### config.mk
export PLATFORM = ihp-sg13g2
export DESIGN_NAME = uart_cmd_rx_flat
export DESIGN_NICKNAME = d
export VERILOG_FILES = /design/src/rtl/uart_cmd_rx_if.sv /design/src/rtl/uart_cmd_rx.sv /design/src/flat_wrapper.sv
export SDC_FILE = /design/constraint.sdc
export NUM_CORES = 1
export LEC_CHECK = 0
export ABC_AREA = 1
export BUFFER_PORTS_ARGS = -buffer_cell sg13g2_buf_2
export CORE_MARGIN = 22
export CORE_UTILIZATION = 54
export CTS_CLUSTER_SIZE = 5
export DETAILED_ROUTE_END_ITERATION = 10
export PLACE_DENSITY = 0.78
export SKIP_CTS_REPAIR_TIMING = 1
export SYNTH_ARGS = -nofsm -noshare
export SYNTH_HDL_FRONTEND = slang
export SYNTH_SLANG_ARGS = --single-unit
export TNS_END_PERCENT = 1
### constraint.sdc
create_clock -name clk -period 1.35 [get_ports clk]
set_input_delay 0.135 -clock clk [delete_from_list [all_inputs] [get_ports clk]]
set_output_delay 0.135 -clock clk [all_outputs]
set_load 0.01 [all_outputs]
### src/rtl/uart_cmd_rx_if.sv
// Serial-in / command-out bundle between the host UART line and the commutation block.
// The receiver uses the slave view; whoever drives the line and consumes the command uses master.
interface uart_cmd_rx_if;
  logic       rx;
  logic [7:0] cmd_byte;
  logic       byte_valid;
  logic       frame_err;
  logic       timeout;
  logic       busy;

  modport slave (
    input  rx,
    output cmd_byte, byte_valid, frame_err, timeout, busy
  );

  modport master (
    output rx,
    input  cmd_byte, byte_valid, frame_err, timeout, busy
  );
endinterface

### src/rtl/uart_cmd_rx.sv
// 8N1 UART receiver holding the last good byte as the motor command.
// Framing errors leave the command alone; a traffic timeout forces it to 0.
module uart_cmd_rx #(
  parameter int CLKS_PER_BIT = 434,
  parameter int TIMEOUT_CLKS = 50000000
) (
  input logic         clk,
  input logic         rst,
  uart_cmd_rx_if.slave cmd_if
);

  localparam int BW = $clog2(CLKS_PER_BIT);
  localparam logic [BW-1:0] BIT_LAST  = BW'(CLKS_PER_BIT - 1);
  localparam logic [BW-1:0] HALF_LAST = BW'(CLKS_PER_BIT / 2 - 1);

  localparam logic [2:0] S_IDLE  = 3'd0;
  localparam logic [2:0] S_START = 3'd1;
  localparam logic [2:0] S_DATA  = 3'd2;
  localparam logic [2:0] S_STOP  = 3'd3;
  localparam logic [2:0] S_BREAK = 3'd4;

  logic          rx_meta_q, rx_s_q;
  logic [2:0]    state_q, state_d;
  logic [BW-1:0] bit_cnt_q, bit_cnt_d;
  logic [2:0]    bit_idx_q, bit_idx_d;
  logic [7:0]    shift_q, shift_d;
  logic [7:0]    cmd_q;
  logic          byte_valid_q, frame_err_q, timeout_q;
  logic          deliver, ferr, tmo_fire;

  always_comb begin
    state_d   = state_q;
    bit_cnt_d = bit_cnt_q;
    bit_idx_d = bit_idx_q;
    shift_d   = shift_q;
    deliver   = 1'b0;
    ferr      = 1'b0;
    case (state_q)
      S_IDLE: begin
        if (!rx_s_q) begin
          state_d   = S_START;
          bit_cnt_d = '0;
        end
      end
      S_START: begin
        // Mid-start-bit recheck rejects short glitches without flagging anything.
        if (bit_cnt_q == HALF_LAST) begin
          bit_cnt_d = '0;
          bit_idx_d = '0;
          state_d   = rx_s_q ? S_IDLE : S_DATA;
        end else begin
          bit_cnt_d = bit_cnt_q + 1'b1;
        end
      end
      S_DATA: begin
        if (bit_cnt_q == BIT_LAST) begin
          bit_cnt_d = '0;
          shift_d   = {rx_s_q, shift_q[7:1]};
          bit_idx_d = bit_idx_q + 3'd1;
          if (bit_idx_q == 3'd7) state_d = S_STOP;
        end else begin
          bit_cnt_d = bit_cnt_q + 1'b1;
        end
      end
      S_STOP: begin
        if (bit_cnt_q == BIT_LAST) begin
          bit_cnt_d = '0;
          if (rx_s_q) begin
            deliver = 1'b1;
            state_d = S_IDLE;
          end else begin
            ferr    = 1'b1;
            state_d = S_BREAK;
          end
        end else begin
          bit_cnt_d = bit_cnt_q + 1'b1;
        end
      end
      S_BREAK: begin
        // Wait out a held-low line so a break yields only one frame error.
        if (rx_s_q) state_d = S_IDLE;
      end
      default: state_d = S_IDLE;
    endcase
  end

  generate
    if (TIMEOUT_CLKS > 0) begin : g_tmo
      localparam int TW = $clog2(TIMEOUT_CLKS + 1);
      localparam logic [TW-1:0] TMO_LAST = TW'(TIMEOUT_CLKS - 1);
      localparam logic [TW-1:0] TMO_SAT  = TW'(TIMEOUT_CLKS);
      logic [TW-1:0] tmo_cnt_q, tmo_cnt_d;

      // Parking at TMO_SAT after firing keeps the pulse one-shot until the next good byte.
      always_comb begin
        tmo_cnt_d = tmo_cnt_q;
        if (deliver)                     tmo_cnt_d = '0;
        else if (tmo_cnt_q == TMO_LAST)  tmo_cnt_d = TMO_SAT;
        else if (tmo_cnt_q != TMO_SAT)   tmo_cnt_d = tmo_cnt_q + 1'b1;
      end

      assign tmo_fire = (tmo_cnt_q == TMO_LAST) && !deliver;

      always_ff @(posedge clk or posedge rst) begin
        if (rst) tmo_cnt_q <= '0;
        else     tmo_cnt_q <= tmo_cnt_d;
      end
    end else begin : g_no_tmo
      assign tmo_fire = 1'b0;
    end
  endgenerate

  always_ff @(posedge clk or posedge rst) begin
    if (rst) begin
      rx_meta_q    <= 1'b1;
      rx_s_q       <= 1'b1;
      state_q      <= S_IDLE;
      bit_cnt_q    <= '0;
      bit_idx_q    <= '0;
      shift_q      <= '0;
      cmd_q        <= '0;
      byte_valid_q <= 1'b0;
      frame_err_q  <= 1'b0;
      timeout_q    <= 1'b0;
    end else begin
      rx_meta_q    <= cmd_if.rx;
      rx_s_q       <= rx_meta_q;
      state_q      <= state_d;
      bit_cnt_q    <= bit_cnt_d;
      bit_idx_q    <= bit_idx_d;
      shift_q      <= shift_d;
      byte_valid_q <= deliver;
      frame_err_q  <= ferr;
      timeout_q    <= tmo_fire;
      if (deliver)       cmd_q <= shift_q;
      else if (tmo_fire) cmd_q <= '0;
    end
  end

  assign cmd_if.cmd_byte   = cmd_q;
  assign cmd_if.byte_valid = byte_valid_q;
  assign cmd_if.frame_err  = frame_err_q;
  assign cmd_if.timeout    = timeout_q;
  assign cmd_if.busy       = (state_q != S_IDLE);

endmodule

### src/flat_wrapper.sv
// flat-port wrapper written by rule: the top's interface ports become plain ports
module uart_cmd_rx_flat 
#(
  parameter int CLKS_PER_BIT = 434,
  parameter int TIMEOUT_CLKS = 50000000
)
  (clk, rst, cmd_if_rx, cmd_if_cmd_byte, cmd_if_byte_valid, cmd_if_frame_err, cmd_if_timeout, cmd_if_busy);
  uart_cmd_rx_if cmd_if_i ();
  input logic clk;
  input logic rst;
  input wire logic [$bits(cmd_if_i.rx)-1:0] cmd_if_rx;
  output wire logic [$bits(cmd_if_i.cmd_byte)-1:0] cmd_if_cmd_byte;
  output wire logic [$bits(cmd_if_i.byte_valid)-1:0] cmd_if_byte_valid;
  output wire logic [$bits(cmd_if_i.frame_err)-1:0] cmd_if_frame_err;
  output wire logic [$bits(cmd_if_i.timeout)-1:0] cmd_if_timeout;
  output wire logic [$bits(cmd_if_i.busy)-1:0] cmd_if_busy;
  assign cmd_if_i.rx = cmd_if_rx;
  assign cmd_if_cmd_byte = cmd_if_i.cmd_byte;
  assign cmd_if_byte_valid = cmd_if_i.byte_valid;
  assign cmd_if_frame_err = cmd_if_i.frame_err;
  assign cmd_if_timeout = cmd_if_i.timeout;
  assign cmd_if_busy = cmd_if_i.busy;
  uart_cmd_rx #(.CLKS_PER_BIT(CLKS_PER_BIT), .TIMEOUT_CLKS(TIMEOUT_CLKS)) u_core (.clk(clk), .rst(rst), .cmd_if(cmd_if_i));
endmodule
==> results.md <==
* MaxCap Viol Count at 0
* Leakage at 256 nW
* Pwr Density at 711 nW/um^2
* Share of cells above drive strength 1 at 19.4%
* Top FF cell, synth: dfrbpq_1
* Chip Height at 143 um
* RePlAce Congestion at 0.461
* CP max FO at 4
* Routing usage on Metal4 at 0%
* Worst-path clk slew at 0.03 ns
* Failing checks: fanout limit
* Cells after Synth at 337
* All-Layer GR Usage at 5.84%
* DRC at 0
* Initial antenna violation count at 0
* Final Skew at 0.00454 ns
* Mapped Area at 5320 um^2
* Die X at 143 um
* Count leader, synth: dfrbpq_1
* Initial Utilization at 54.7%
* Global-route wire length before repair at 13,300 um
* Most Crowded Layer GR: Metal2
* Nets at 410
* RSZ-0062 raised after global routing: yes
* CP required at 1.55 ns
* Clock latency on the worst-skew pair at 0.33 ns
* # diodes at 0
* Min cycle time layout at 1.33 ns
* Final antenna-violating net count at 0
* DR pass1 iterations at 4
* Setup violations, final at 0
* Power, Total at 4.42 mW
* Ys Warns at 1
* Placeable Area at 9720 um^2
* Max incr delay on CP at 0.20 ns
* Well tap count at 0
* Clock Tree Buf Depth at 2
* WL/cell at 20.7 um
* Largest cells by area after synthesis: dfrbpq_1 (57%), nand2_1 (6.6%), nor2_1 (5.9%)
* Die area at 20,500 um^2
* Via Count at 2,500
* Crit Path Category: flip-flop to flip-flop
* Least-Margin Pin Slew at 0.200 ns
* Reg2reg setup slack at 0.02 ns
* R2R cell count at 9
* DR iter-0 viols at 118
* Leading area contributor after synthesis: dfrbpq_1
* Critical-path cell list: nand2_2, nor2_2, nand3_1, nor3_2, nand3_1, nor3_2, nand2_2, nand2_1, nor2b_1
* Worst R2R End: u_core.g_tmo.tmo_cnt_q[25]
* Outcome: complete, but fails checks
* Largest net degree at the start of global routing at 17
* Number of global-route vias before repair at 2,369
* Worst r2r src: u_core.g_tmo.tmo_cnt_q[0]
* Worst Setup End Kind: flip-flop
* Final hold viol count at 0
* Inst Count DP at 377
* CP arrival at 1.53 ns
* IO buf count at 14
* Worst hold path class: input port to async pin
* Wl on Metal2 at 4650 um
* #FFs+latches synth at 62
* Dpl hpwl at 6250 um
* Syn avg cell area at 15.8 um^2
* Max-fanout violation count at 1
* DR vias/cell at 6.14
* CP Launch Type: flip-flop
* Worst IR Drop VDD at 0.00565 V
* Clk sinks at 62
* Metal3 Routed Length at 3230 um
* Global-route Metal3 utilization at 8.17%
* Unique masters post-synth at 26
* Top cell type's share of synthesized area at 57.1%
* # IOs at 15
* Critical-path top delay cell: dfrbpq_2
* FP Rows at 26
* TritonCTS Buffers at 17
* Part of the Yosys area used for sequential elements at 57.1%
* Syn Nets at 340
* Routed WL at 8410 um
* F_max at 753 MHz
* CTS root buffer: buf_4
* Slew margin rel. at 92.0%
* Area grow syn2layout at 16.9%
* Synth top cells by count: dfrbpq_1 (62), inv_1 (48), nand2_1 (48)
* Routed wl Metal4 at 485 um
* H-tree levels at 4
* Max-slew violation count at 0
* Global route total overflow at 0
* Tcrit/Tclk final at 98.4%
* Metal2 global-route usage at 16.2%
* CTS tree: built
* Non-filler cells in the finished layout at 407
[critical path, delay by kind of cell, from the launching register on]
| family | cells | cell delay (ns) |
|---|---|---|
| and+or+nand+nor | 9 | 1.00 |
| DFF | 1 | 0.20 |
[cells in the final DEF (no fill, tap or decap), types with 3 or more instances in the layout]
cell / count
buf_1: 30
buf_2: 21
inv_1: 48
nor3_2: 7
nand3_1: 10
nand4_1: 5
a21oi_2: 3
and3_1: 3
dfrbpq_1: 58
and2_1: 5
nand2_2: 9
a21oi_1: 11
nor2b_1: 4
o21ai_1: 22
nor2_1: 41
nor4_1: 9
nor2_2: 8
nor3_1: 31
nand2_1: 44
inv_2: 3
dfrbpq_2: 4
nor2b_2: 4
buf_8: 17
[through the flow]
step / TNS (ns) / cell area, um^2 / hold WS (ns) / worst slack [ns] / util (%)
6_report: 0 / 6220 / 0.0685 / 0.0215 / 64.0
5_1_grt: -0.817 / 6220 / 0.0502 / -0.0896 / 64.0
4_1_cts: 0 / 6070 / -0.0940 / 0.00647 / 62.4
3_5_place_dp: 0 / 5660 / 0.190 / 0.0222 / 58.3
3_3_place_gp: 0 / 5660 / 0.186 / 0.0786 / 58.3
2_1_floorplan: 0 / 5320 / 0.184 / 0.121 / -
[routing by layer]
| metal | share of wire (%) | vias up |
|---|---|---|
| Metal1 | - | 1298 |
| Metal2 | 55 | 1105 |
| Metal5 | 0.46 | - |
| Metal3 | 38 | 94 |
| Metal4 | 5.8 | 3 |
[how the worst max path moves through the flow]
stage | start | to | slack [ns]
after floorplan | u_core.g_tmo.tmo_cnt_q[0] | u_core.g_tmo.tmo_cnt_q[13] | 0.12
after global placement | u_core.state_q[1] | u_core.bit_cnt_q[8] | 0.08
after detailed placement | u_core.g_tmo.tmo_cnt_q[0] | u_core.g_tmo.tmo_cnt_q[25] | 0.02
after CTS | u_core.g_tmo.tmo_cnt_q[0] | u_core.g_tmo.tmo_cnt_q[25] | 0.006
after global routing | u_core.g_tmo.tmo_cnt_q[13] | u_core.g_tmo.tmo_cnt_q[25] | -0.09
final | u_core.g_tmo.tmo_cnt_q[0] | u_core.g_tmo.tmo_cnt_q[25] | 0.02
[report_power, final]
| part | internal [mW] | total, mW | switching, mW |
|---|---|---|---|
| clock network | 0.894 | 1.38 | 0.485 |
| logic | 0.144 | 0.435 | 0.291 |
| registers | 2.57 | 2.61 | 0.0389 |
[kinds of logic after synthesis]
logic type | count (synthesis) | synth area share [%]
AND/OR/NAND/NOR | 184 | 30.4
flip-flops | 62 | 57.1
buffers and inverters | 52 | 5.49
AO/OA/AOI/OAI | 39 | 6.99
[state kept, by name (all words and copies together), names as in the netlist]
| register | flops |
|---|---|
| u_core.rx_s_q | 1 |
| u_core.state_q | 3 |
| u_core.g_tmo.tmo_cnt_q | 26 |
| u_core.bit_cnt_q | 9 |
| u_core.bit_idx_q | 3 |
| u_core.cmd_if.cmd_byte | 8 |
| u_core.cmd_if.timeout | 1 |
| u_core.rx_meta_q | 1 |
| u_core.cmd_if.frame_err | 1 |
| u_core.shift_q | 8 |
| u_core.cmd_if.byte_valid | 1 |
[final cells by class]
type	count	area, um^2
Multi-Input combinational cell	223	2040
Clock buffer	17	392
Inverter	49	272
Sequential cell	62	3040
Timing Repair Buffer	54	463
Fill cell	483	3500
Clock inverter	2	10.9
No activity file was read; power rests on OpenSTA's default activity.
